[src/rtl/lsu_mem_port_if.sv]
// Pipeline and memory signal bundle for lsu_mem_port.
// slave: the LSU itself. master: the pipeline plus the data memory that surround it.
interface lsu_mem_port_if;
  logic        req;
  logic        we;
  logic [2:0]  funct3;
  logic [31:0] addr;
  logic [31:0] wdata;
  logic        ready;
  logic        done;
  logic [31:0] rdata;
  logic        err;
  logic [31:0] mem_addr;
  logic        mem_read;
  logic        mem_write;
  logic [31:0] mem_wdata;
  logic [31:0] mem_rdata;

  modport slave (
    input  req, we, funct3, addr, wdata, mem_rdata,
    output ready, done, rdata, err, mem_addr, mem_read, mem_write, mem_wdata
  );

  modport master (
    output req, we, funct3, addr, wdata, mem_rdata,
    input  ready, done, rdata, err, mem_addr, mem_read, mem_write, mem_wdata
  );
endinterface

[src/rtl/lsu_mem_port.sv]
// RV32I load/store unit with a single-port word memory interface.
// Sub-word stores use a read-modify-write sequence.
// Optional macro LSU_MISALIGN_TRAP_EN: misaligned H/HU/W accesses fault instead of
// being silently aligned down.
module lsu_mem_port #(
  parameter int unsigned MEM_WORDS = 256,
  parameter int unsigned SIZE      = 32
) (
  input logic         clk,
  input logic         rst,
  lsu_mem_port_if.slave bus
);

  typedef enum logic [2:0] {StIdle, StLoad, StRmwRd, StStore, StDone} state_e;

  state_e          state;
  logic            we_q;
  logic [2:0]      f3_q;
  logic [1:0]      off_q;
  logic [SIZE-1:0] wdata_q;

  logic       fault;
  logic [1:0] off;

  // Extract and extend the addressed byte/halfword from a memory word.
  function automatic logic [31:0] extract(input logic [31:0] w, input logic [2:0] f3,
                                          input logic [1:0] o);
    logic [31:0] s;
    s = w >> {o, 3'b000};
    case (f3)
      3'b000:  return {{24{s[7]}}, s[7:0]};
      3'b001:  return {{16{s[15]}}, s[15:0]};
      3'b100:  return {24'h0, s[7:0]};
      3'b101:  return {16'h0, s[15:0]};
      default: return w;
    endcase
  endfunction

  // Replace the addressed byte/halfword of a memory word with store data.
  function automatic logic [31:0] merge(input logic [31:0] w, input logic [2:0] f3,
                                        input logic [1:0] o, input logic [31:0] d);
    logic [31:0] mask;
    mask = (f3[1:0] == 2'b00) ? 32'h0000_00ff : 32'h0000_ffff;
    return (w & ~(mask << {o, 3'b000})) | ((d & mask) << {o, 3'b000});
  endfunction

  // Decode fault and effective byte offset of the incoming request.
  always_comb begin
    fault = 1'b0;
    off   = bus.addr[1:0];
    case (bus.funct3)
      3'b000: ;
      3'b100: fault = bus.we;
      3'b001, 3'b101: begin
`ifdef LSU_MISALIGN_TRAP_EN
        if (bus.addr[0]) fault = 1'b1;
`endif
        off = {bus.addr[1], 1'b0};
        if (bus.we && bus.funct3[2]) fault = 1'b1;
      end
      3'b010: begin
`ifdef LSU_MISALIGN_TRAP_EN
        if (bus.addr[1:0] != 2'b00) fault = 1'b1;
`endif
        off = 2'b00;
      end
      default: fault = 1'b1;
    endcase
    if ({2'b00, bus.addr[31:2]} >= 32'(MEM_WORDS)) fault = 1'b1;
  end

  // Access sequencer; every output is registered.
  always_ff @(posedge clk or posedge rst) begin
    if (rst) begin
      state         <= StIdle;
      we_q          <= 1'b0;
      f3_q          <= 3'b000;
      off_q         <= 2'b00;
      wdata_q       <= '0;
      bus.ready     <= 1'b1;
      bus.done      <= 1'b0;
      bus.err       <= 1'b0;
      bus.rdata     <= 32'h0;
      bus.mem_read  <= 1'b0;
      bus.mem_write <= 1'b0;
      bus.mem_addr  <= 32'h0;
      bus.mem_wdata <= 32'h0;
    end else begin
      bus.done      <= 1'b0;
      bus.mem_read  <= 1'b0;
      bus.mem_write <= 1'b0;
      unique case (state)
        StIdle: begin
          if (bus.req) begin
            we_q          <= bus.we;
            f3_q          <= bus.funct3;
            off_q         <= off;
            wdata_q       <= bus.wdata;
            bus.ready     <= 1'b0;
            bus.mem_addr  <= {2'b00, bus.addr[31:2]};
            bus.mem_wdata <= bus.wdata;
            if (fault) begin
              state     <= StDone;
              bus.done  <= 1'b1;
              bus.err   <= 1'b1;
              bus.rdata <= 32'h0;
            end else if (!bus.we) begin
              state        <= StLoad;
              bus.mem_read <= 1'b1;
            end else if (bus.funct3 == 3'b010) begin
              state         <= StStore;
              bus.mem_write <= 1'b1;
            end else begin
              state        <= StRmwRd;
              bus.mem_read <= 1'b1;
            end
          end
        end
        StLoad: begin
          bus.rdata <= extract(bus.mem_rdata, f3_q, off_q);
          bus.done  <= 1'b1;
          state     <= StDone;
        end
        StRmwRd: begin
          bus.mem_wdata <= merge(bus.mem_rdata, f3_q, off_q, wdata_q);
          bus.mem_write <= 1'b1;
          state         <= StStore;
        end
        StStore: begin
          bus.done <= 1'b1;
          state    <= StDone;
        end
        StDone: begin
          bus.err   <= 1'b0;
          bus.ready <= 1'b1;
          state     <= StIdle;
        end
        default: begin
          bus.ready <= 1'b1;
          state     <= StIdle;
        end
      endcase
    end
  end

endmodule

[src/flat_wrapper.sv]
// flat-port wrapper written by rule: the top's interface ports become plain ports
module lsu_mem_port_flat 
#(
  parameter int unsigned MEM_WORDS = 256,
  parameter int unsigned SIZE      = 32
)
  (clk, rst, bus_req, bus_we, bus_funct3, bus_addr, bus_wdata, bus_mem_rdata, bus_ready, bus_done, bus_rdata, bus_err, bus_mem_addr, bus_mem_read, bus_mem_write, bus_mem_wdata);
  lsu_mem_port_if bus_i ();
  input logic clk;
  input logic rst;
  input wire logic [$bits(bus_i.req)-1:0] bus_req;
  input wire logic [$bits(bus_i.we)-1:0] bus_we;
  input wire logic [$bits(bus_i.funct3)-1:0] bus_funct3;
  input wire logic [$bits(bus_i.addr)-1:0] bus_addr;
  input wire logic [$bits(bus_i.wdata)-1:0] bus_wdata;
  input wire logic [$bits(bus_i.mem_rdata)-1:0] bus_mem_rdata;
  output wire logic [$bits(bus_i.ready)-1:0] bus_ready;
  output wire logic [$bits(bus_i.done)-1:0] bus_done;
  output wire logic [$bits(bus_i.rdata)-1:0] bus_rdata;
  output wire logic [$bits(bus_i.err)-1:0] bus_err;
  output wire logic [$bits(bus_i.mem_addr)-1:0] bus_mem_addr;
  output wire logic [$bits(bus_i.mem_read)-1:0] bus_mem_read;
  output wire logic [$bits(bus_i.mem_write)-1:0] bus_mem_write;
  output wire logic [$bits(bus_i.mem_wdata)-1:0] bus_mem_wdata;
  assign bus_i.req = bus_req;
  assign bus_i.we = bus_we;
  assign bus_i.funct3 = bus_funct3;
  assign bus_i.addr = bus_addr;
  assign bus_i.wdata = bus_wdata;
  assign bus_i.mem_rdata = bus_mem_rdata;
  assign bus_ready = bus_i.ready;
  assign bus_done = bus_i.done;
  assign bus_rdata = bus_i.rdata;
  assign bus_err = bus_i.err;
  assign bus_mem_addr = bus_i.mem_addr;
  assign bus_mem_read = bus_i.mem_read;
  assign bus_mem_write = bus_i.mem_write;
  assign bus_mem_wdata = bus_i.mem_wdata;
  lsu_mem_port #(.MEM_WORDS(MEM_WORDS), .SIZE(SIZE)) u_core (.clk(clk), .rst(rst), .bus(bus_i));
endmodule
[config.mk]
export PLATFORM = asap7
export DESIGN_NAME = lsu_mem_port_flat
export DESIGN_NICKNAME = d
export VERILOG_FILES = /design/src/rtl/lsu_mem_port_if.sv /design/src/rtl/lsu_mem_port.sv /design/src/flat_wrapper.sv
export SDC_FILE = /design/constraint.sdc
export NUM_CORES = 1
export LEC_CHECK = 0
export BUFFER_PORTS_ARGS = -buffer_cell BUFx4_ASAP7_75t_R
export CAP_MARGIN = 10
export CORE_AREA = 2 2 17 17.2
export CORNER = WC
export CTS_CLUSTER_SIZE = 14
export DETAILED_ROUTE_END_ITERATION = 16
export DIE_AREA = 0 0 19 19.2
export GPL_ROUTABILITY_DRIVEN = 0
export HOLD_SLACK_MARGIN = 8.0
export PLACE_DENSITY = 0.69
export SYNTH_ARGS = -nofsm -noshare
export SYNTH_HDL_FRONTEND = slang
export SYNTH_SLANG_ARGS = --single-unit
export TNS_END_PERCENT = 100
[constraint.sdc]
# times in ps, capacitances in fF
create_clock -name clk -period 1950 [get_ports clk]
set_input_delay 97.5 -clock clk [delete_from_list [all_inputs] [get_ports clk]]
set_output_delay 97.5 -clock clk [all_outputs]
set_load 5 [all_outputs]
==> results of run 1 <==
-- synth_stat cells --
cell	number	area share, %
DFFASRHQNx1	123	47
INVx1	115	5.1
OA21x2	66	6.8
BUFx2	50	3.7
AO21x1	48	4.3
AO221x1	44	6.5
OR2x2	38	3.4
NAND2x1	28	2.5
AOI21x1	26	3.1
AND3x1	25	2.2
OAI22x1	22	3.3
NOR2x1	20	1.8
AND2x2	17	1.5
AO32x1	15	1.8
BUFx3	14	1.2
OR3x1	11	0.98
OA211x2	10	1.2
OAI21x1	8	0.95
OR4x1	6	0.62
BUFx6f	3	0.44
OR5x1	2	0.24
AND4x1	1	0.10
AO22x1	1	0.13
AOI211x1	1	0.18
AOI22x1	1	0.15
NOR3x1	1	0.16
OA22x2	1	0.15
OA31x2	1	0.22
TIEHIx1	1	0.044
TIELOx1	1	0.044
-- critical path: stages (launching register included) --
cell,delay (ps)
DFFASRHQNx1,130
AND3x1,67
NAND2x1,127
BUFx5,150
NOR2x1,65
AOI21x1,31
OA21x2,39
-- registers in the layout (all words and copies together), names as in the netlist, 2 cells and up --
register              cells
u_core.bus.mem_addr      30
u_core.f3_q               3
u_core.state              3
u_core.bus.rdata         32
u_core.off_q              2
u_core.bus.mem_wdata     32
u_core.wdata_q           16
-- layout by cell type, fill, tap and decap left out, types with 8 or more instances in the layout --
cell type / Yosys / final
OR2x2: 38 / 38
DFFASRHQNx1: 123 / 123
AO32x1: 15 / 15
OR3x1: 11 / 11
AND3x1: 25 / 25
TIEHIx1: 1 / 123
BUFx4: 0 / 202
NAND2x1: 28 / 28
NOR2x1: 20 / 20
BUFx10: 0 / 17
AND2x2: 17 / 17
OAI22x1: 22 / 22
AOI21x1: 26 / 26
OA211x2: 10 / 10
OA21x2: 66 / 66
OAI21x1: 8 / 8
AO21x1: 48 / 48
INVx1: 115 / 114
AO221x1: 44 / 44
-- power breakdown --
group / switching [W] / internal [W]
sequential: 0.00000390 / 0.0000514
clock: 0.0000274 / 0.0000333
combinational: 0.0000295 / 0.0000243
total: 0.0000609 / 0.000109
-- routing by layer --
metal / share of wire (%) / GRT usage, %
M2: 35 / 19.5
M3: 45 / 17.2
M4: 14 / 5.28
M5: 5.8 / 3.38
M6: 0 / 0
M7: 0 / 0
-- path summary, 6_finish.rpt --
| check | start | endpoint | slack, ps | cells after the start |
|---|---|---|---|---|
| worst min register to register | u_core.bus.ready | u_core.bus.ready | 89 | 1 |
| worst max-delay path | u_core.state[2] | u_core.bus.mem_wdata[11] | 1287 | 6 |
| worst min-delay path | rst | u_core.bus.mem_wdata[24] | 17 | 2 |
| max in group asynchronous | rst | u_core.bus.rdata[9] | 1711 | 3 |
| min in group clk | bus_wdata[1] | u_core.wdata_q[1] | 21 | 2 |
| worst max register to register | u_core.state[2] | u_core.bus.mem_wdata[11] | 1287 | 6 |
-- kinds of logic after synthesis --
group | count (synthesis) | synth area share [%]
other cells | 2 | 0.0887
compound gates | 244 | 28.7
simple gates | 149 | 13.5
buf+inv | 182 | 10.5
flops | 123 | 47.3
-- stage by stage --
step	instances	area, µm²	setup WS [ps]	power, W
6_report	1108	128	1287	0.000171
5_1_grt	1108	128	1261	0.000177
4_1_cts	1108	128	1298	0.000172
3_5_place_dp	1076	123	1301	0.000111
3_3_place_gp	1076	123	1311	0.000111
2_1_floorplan	823	104	1104	0.0000949
-- layout make-up --
| type | instances | area (µm²) | area share, % |
|---|---|---|---|
| Timing Repair Buffer | 210 | 21.3 | 16.6 |
| Multi-Input combinational cell | 393 | 41.5 | 32.4 |
| Tie cell | 125 | 5.47 | 4.26 |
| Clock buffer | 18 | 3.57 | 2.78 |
| Sequential cell | 123 | 46.6 | 36.3 |
| Tap cell | 110 | 3.21 | 2.50 |
| Clock inverter | 14 | 1.59 | 1.24 |
| Inverter | 115 | 5.07 | 3.95 |
==> out/metrics.csv, run 1 <==
metric,value,unit
ir_worst_vdd,0.571,mV
skew,7.91,ps
path_clk_slew,23,ps
setup-tns-final,0,ps
maxCapViolCount,0,
cp.required,2039,ps
status,finished clean,
hpwl,2.16,mm
dr.pass1.iters,4,
layout-drive-gt1-share,37.7,%
cp-start-kind,flop,
ys_ff_latch,123,
synthesis.area,98.6,µm²
areaGrowthSynthToFinish,30.2,%
grt_setup_unrepaired,false,
wire_per_inst,2.56,µm
h-tree-depth,4,
antenna_cells,0,
clk_path_buf_depth,2,
numClockSinks,123,
m4_length,400,µm
drc,0,
die_x,19,µm
grt_overflow_total,0,
cts-root-buf,BUFx4,
cts_resized,0,
fmax,1510,MHz
die_area,365,µm²
tightest_slew,240,ps
ys_types,30,
cts_tree,done,
vias,7936,
hold_violations,0,
power_density,1330,nW/µm²
io_pins,204,
grt_usage,9.19,%
postCtsSetupBuffers,0,
setup_viol,0,
wl,2.83,mm
syn_avg_cell_area,0.141,µm²
numPortBuffers,201,
slew_violations,0,
die-height,19.2,µm
postCtsHoldBufs,0,
hold_class,input pin to async pin,
grt_max_degree,77,
via_per_inst,7.16,
path_max_fanout,71,
wl_m2,984,µm
finish.net_count,1088,
yosys_warnings,1,
rows,55,
grt_pass1_wl,4.20,mm
drt_iter0_drc,323,
initial_utilization,44.5,%
whs,16.9,ps
core-area,221,µm²
finalCriticalPeriod,663,ps
critPathCaptureType,flop,
cts_made_buffers,17,
antenna_left,0,
path_class,flop to flop,
wl_m3,1.28,mm
grt_pass1_vias,7113,
final_core_util,58.0,%
crit_arrival,753,ps
timing.final.crit_share,34.0,%
leakage,1340,nW
relSlewSlack,24.9,%
n_fill_cell,1219,
clock_latency,123,ps
syn_inst,700,
synth_seq_area_share,47.3,%
(Power assumes the default switching activity.)
==> run 2: changes to the inputs <==
Settings changed: ABC_AREA from default to 1, CORE_AREA 2 2 17 17.2 to 2 2 17.7 17.9, DIE_AREA 0 0 19 19.2 to 0 0 19.7 19.9, PLACE_DENSITY 0.69 to 0.72.
Clock period 1950 ps to 600 ps, I/O delays scaled along.
==> run 2 against run 1 <==
Compared with the run above:
- clock skew fell by 0.46 ps
- area after synthesis rose by 10%
- clock power rose to 3.5 times the previous value
- critical endpoint is now u_core.bus.mem_wdata[24]
==> out/metrics.csv, run 2 <==
metric,value,unit
synthArstFlopShare,100,%
skew,7.45,ps
tightest_slew,262,ps
rr_startpoint,u_core.off_q[1],
switching_share,36.6,%
wl,3.26,mm
fmax,1990,MHz
synth_seq_area_share,42.8,%
grt_setup_unrepaired,false,
antenna_cells,0,
syn_inst,822,
cts_made_buffers,17,
cp-start-kind,flop,
via_per_inst,6.56,
top_usage_layer,M2,
grt_use_m4,4.73,%
postCtsHoldBufs,194,
numPortBuffers,201,
clock_latency,124,ps
cts_tree,done,
seq_area,46.6,µm²
io_pins,204,
rows,58,
relSlewSlack,18.0,%
critPathLaunch,u_core.off_q[1],
finish.net_count,1435,
dpl_cell_area,136,µm²
path_clk_slew,22,ps
drt_iter0_drc,278,
syn_avg_cell_area,0.132,µm²
power_frac_comb,35.8,%
cp.required,713,ps
internal_power,0.000373,W
finalCriticalPeriod,503,ps
antenna_left,0,
grtUsagem2,20.5,%
grt_max_degree,64,
crit_arrival,616,ps
cts-root-buf,BUFx4,
status,finished clean,
areaGrowthSynthToFinish,42.9,%
hpwl,2.40,mm
ir_worst_vdd,1.71,mV
grt_usage,9.86,%
yosys_warnings,1,
use_m3,19.7,%
grt_overflow_total,0,
synthesis.area,109,µm²
hold_class,input pin to flop,
synth_commonest_cells,"INVx1 (142), DFFASRHQNx1 (123), OAI21x1 (84)",
numClockSinks,123,
path_max_fanout,23,
slew_violations,0,
grt_pass1_wl,4.87,mm
synth_top_area_share,42.8,%
maxCapViolCount,0,
layout_common_cells,"BUFx2 (218), BUFx4 (202), INVx1 (140)",
seqPwrFrac,28.5,%
grt_pass1_vias,8817,
n_fill_cell,1285,
hold_violations,0,
power_density,3800,nW/µm²
drc,0,
ys_ff_latch,123,
setup-tns-final,0,ps
yosysMostFrequentCell,INVx1,
h-tree-depth,4,
setup_viol,0,
whs,11.9,ps
initial_utilization,44.6,%
die_area,392,µm²
power_frac_clock,35.8,%
stdcell_area,156,µm²
hp-start,bus_wdata[8],
wire_per_inst,2.23,µm
multi_input_area,51.1,µm²
cts_resized,0,
postCtsSetupBuffers,0,
core-area,244,µm²
vias,9584,
dr.pass1.iters,4,
die-height,19.9,µm
ys.flop_type,DFFASRHQNx1,
layout-drive-gt1-share,39.1,%
synthDominantAreaCellType,DFFASRHQNx1,
leakage,1710,nW
largest_registers,"u_core.bus.mem_wdata (32), u_core.bus.rdata (32), u_core.bus.mem_addr (30)",
ys_types,29,
netSwitchingPower,0.000217,W
clk_path_buf_depth,2,
p_total,0.000592,W
timing.final.crit_share,83.8,%
path_class,flop to flop,
mostFrequentLayoutCell,BUFx2,
die_x,19.7,µm
critPathCaptureType,flop,
synthTopCellsByArea,"DFFASRHQNx1 (43%), OAI21x1 (9.0%), INVx1 (5.7%), AO21x1 (5.3%), NAND2x1 (5.1%)",
## run 2: stage by stage
stage / utilization [%] / worst slack (ps) / cells
floorplan: - / 180 / 945
global placement: 55.5 / 114 / 1230
detailed placement: 55.5 / 108 / 1230
CTS: 63.5 / 104 / 1456
global route: 63.7 / 80.7 / 1461
finish: 63.7 / 97.1 / 1461
## run 2: logic make-up after synthesis
logic type	synth area share, %
AND/OR/NAND/NOR	20.8
buffers and inverters	10.2
flip-flops	42.8
AO/OA/AOI/OAI	26.1
other	0.0803
## run 2: routing by layer
layer	wire, µm	vias to the layer above	share of wire, %
M1	-	3565	-
M2	1050	5122	32
M3	1570	751	48
M4	439	146	13
M5	195	0	6.0
M6	0	0	0
M7	0	-	0
## run 2: final timing paths
kind	endpoint	slack, ps	depth (start not counted)
setup / recovery	u_core.bus.mem_wdata[24]	97	7
hold / removal	u_core.wdata_q[8]	12	4
min in group asynchronous	u_core.bus.mem_addr[15]	31	5
setup reg to reg	u_core.bus.mem_wdata[24]	97	7
max in group asynchronous	u_core.bus.mem_wdata[23]	375	6
hold reg to reg	u_core.bus.rdata[4]	82	1
## run 2: power groups by stage
stage	Clock (W)	Sequential (W)	Combinational (W)
after CTS	0.000213	0.000168	0.000210
after detailed placement	0	0.000171	0.000190
after global routing	0.000219	0.000169	0.000221
after floorplan	0	0.000169	0.000139
after global placement	0	0.000171	0.000190
final	0.000212	0.000168	0.000212
## run 2: layout make-up
cell class,instances,area share [%]
Inverter,149,4.33
Timing Repair Buffer,422,23.6
Sequential cell,123,30.0
Clock inverter,10,0.731
Tie cell,125,3.51
Multi-Input combinational cell,494,32.9
Tap cell,116,2.17
Clock buffer,22,2.80
## run 2: worst max-delay path: stages (launching register included)
cell and delay (ps):
DFFASRHQNx1 155, INVx5 34, BUFx2 98, OAI21x1 73, AND2x2 52, AOI21x1 22, OAI21x1 19, BUFx2 35
==> run 3: changes to the inputs <==
Settings changed: PLACE_DENSITY 0.72 to 0.69.
Clock period 600 ps to 465 ps, I/O delays scaled along.
==> run 3 against run 2 <==
Compared with the run above:
- cell area rose by 3.3%
- die area unchanged
- clock skew increased by 2.3 ps
- largest power group unchanged
- flip-flop and latch count stayed put
- non-clock buffer count is 64 higher
- routed wire length rose by 5.5%
==> out/metrics.csv, run 3 (synthesized netlist as in run 2, its figures left out) <==
metric,value,unit
via_per_inst,6.65,
grt_usage,10.1,%
path_class,flop to flop,
whs,12.5,ps
whs_endpoint,u_core.bus.mem_wdata[0],
internal_power,0.000480,W
status,finished clean,
maxCapViolCount,0,
rr_startpoint,u_core.state[0],
m4_length,431,µm
antenna_cells,0,
areaGrowthSynthToFinish,47.5,%
cts_made_buffers,17,
path_clk_slew,23,ps
layout_common_cells,"BUFx2 (272), BUFx4 (202), INVx1 (140)",
initial_utilization,44.6,%
power_density,4770,nW/µm²
netSwitchingPower,0.000284,W
slew_violations,0,
mostFrequentLayoutCell,BUFx2,
die-height,19.9,µm
fin_cells,1525,
h-tree-depth,4,
wl_m2,1.15,mm
post-place-ws,13.4,ps
crit_arrival,547,ps
dr.pass1.iters,4,
leakage,1790,nW
antenna_left,0,
wl_m3,1.64,mm
ir_worst_vdd,2.05,mV
core-area,244,µm²
setup-tns-final,0,ps
seq_area,46.6,µm²
numPortBuffers,201,
cp-start-kind,flop,
cp.required,557,ps
seqPwrFrac,28.2,%
die_area,392,µm²
grt_pass1_vias,8859,
final_core_util,65.7,%
grt_max_degree,52,
grt_overflow_total,0,
r2r-end,u_core.bus.rdata[1],
clock_latency,127,ps
hp-start,bus_mem_rdata[0],
path_max_fanout,25,
vias,10144,
critPathCaptureType,flop,
crit_path_top_delay_cell,DFFASRHQNx1,
hold_class,input pin to flop,
hpwl,2.46,mm
cts_tree,done,
numClockSinks,123,
fmax,2200,MHz
switching_share,37.1,%
setup_slack,10.3,ps
wire_per_inst,2.25,µm
grt_pass1_wl,4.97,mm
rrSetupSlack,10,ps
cpPeakStageDelay,106,ps
die_x,19.7,µm
layout-drive-gt1-share,41.9,%
wl,3.43,mm
ff2ff_path_depth,9,
n_fill_cell,1266,
drt_iter0_drc,298,
crit_top_cell,BUFx2,
power_frac_comb,36.8,%
setup_viol,0,
grt_setup_unrepaired,false,
hold_violations,0,
dp_cells,1240,
clk_path_buf_depth,2,
drc,0,
relSlewSlack,50.0,%
finalCriticalPeriod,455,ps
power_frac_clock,35.0,%
rows,58,
finish.net_count,1499,
skew,9.77,ps
multi_input_area,51.1,µm²
tightest_slew,160,ps
io_pins,204,
path_cells,BUFx2 -> INVx1 -> AND3x1 -> BUFx10 -> OA21x2 -> OAI21x1 -> BUFx2 -> OAI21x1 -> BUFx2,
cts-root-buf,BUFx4,
timing.final.crit_share,97.8,%
largest_registers,"u_core.bus.mem_wdata (32), u_core.bus.rdata (32), u_core.bus.mem_addr (30)",
whs_path_depth,4,
run 3: changes by cell type in the layout (fill, tap and decap cells not counted), sizes merged:
cell  delta
BUF     +63
INV      +1
run 3: cell type report:
class	instances	share of cell area, %
sequential	123	29.0
timing repair buffer	486	26.1
tap	116	2.11
clock inverter	11	0.744
inverter	149	4.21
clock buffer	21	2.59
tie	125	3.40
multi-input combinational	494	31.8
run 3: what timing repair did:
action / 4_1_cts / 5_1_grt
hold buffers: 217 / 34
endpoints found under the hold margin: 167 / 34
setup buffers: 0 / 2
setup endpoints to repair: 0 / 10
run 3: power groups by stage:
stage | Combinational, W | Sequential (W) | Clock (W)
after floorplan | 0.000179 | 0.000218 | 0
after CTS | 0.000275 | 0.000216 | 0.000269
after global placement | 0.000248 | 0.000220 | 0
final | 0.000282 | 0.000216 | 0.000268
after global routing | 0.000294 | 0.000217 | 0.000278
after detailed placement | 0.000249 | 0.000220 | 0
run 3: worst max-delay path by stage:
stage / startpoint / end / slack, ps / cells after the start
3_5_place_dp: u_core.off_q[0] / u_core.bus.mem_wdata[18] / 13 / 6
4_1_cts: u_core.state[0] / u_core.bus.rdata[1] / 6 / 9
2_1_floorplan: u_core.state[0] / u_core.bus.rdata[0] / 45 / 8
3_3_place_gp: u_core.off_q[0] / u_core.bus.mem_wdata[19] / 20 / 6
6_report: u_core.state[0] / u_core.bus.rdata[1] / 10 / 9
5_1_grt: u_core.state[0] / u_core.bus.rdata[4] / 3 / 9
run 3: stage by stage:
step                total power, W  cell area, µm²
finish                    0.000766             161
global route              0.000789             161
detailed placement        0.000469             137
CTS                       0.000760             158
global placement          0.000468             137
floorplan                 0.000397             114
run 3: metal layers:
metal	global-route usage, %	up-vias	part of all wire, %
M5	3.87	2	6.1
M1	-	3693	-
M7	0.102	-	0.087
M6	0	2	0
M3	19.7	749	48
M2	21.7	5543	33
M4	4.53	155	13
run 3: critical path, delay by kind of cell (launching register included):
kind / cells / cell delay (ps)
buffers and inverters: 5 / 189
DFF: 1 / 106
AOI/OAI and AO/OA: 3 / 70
and+or+nand+nor: 1 / 52
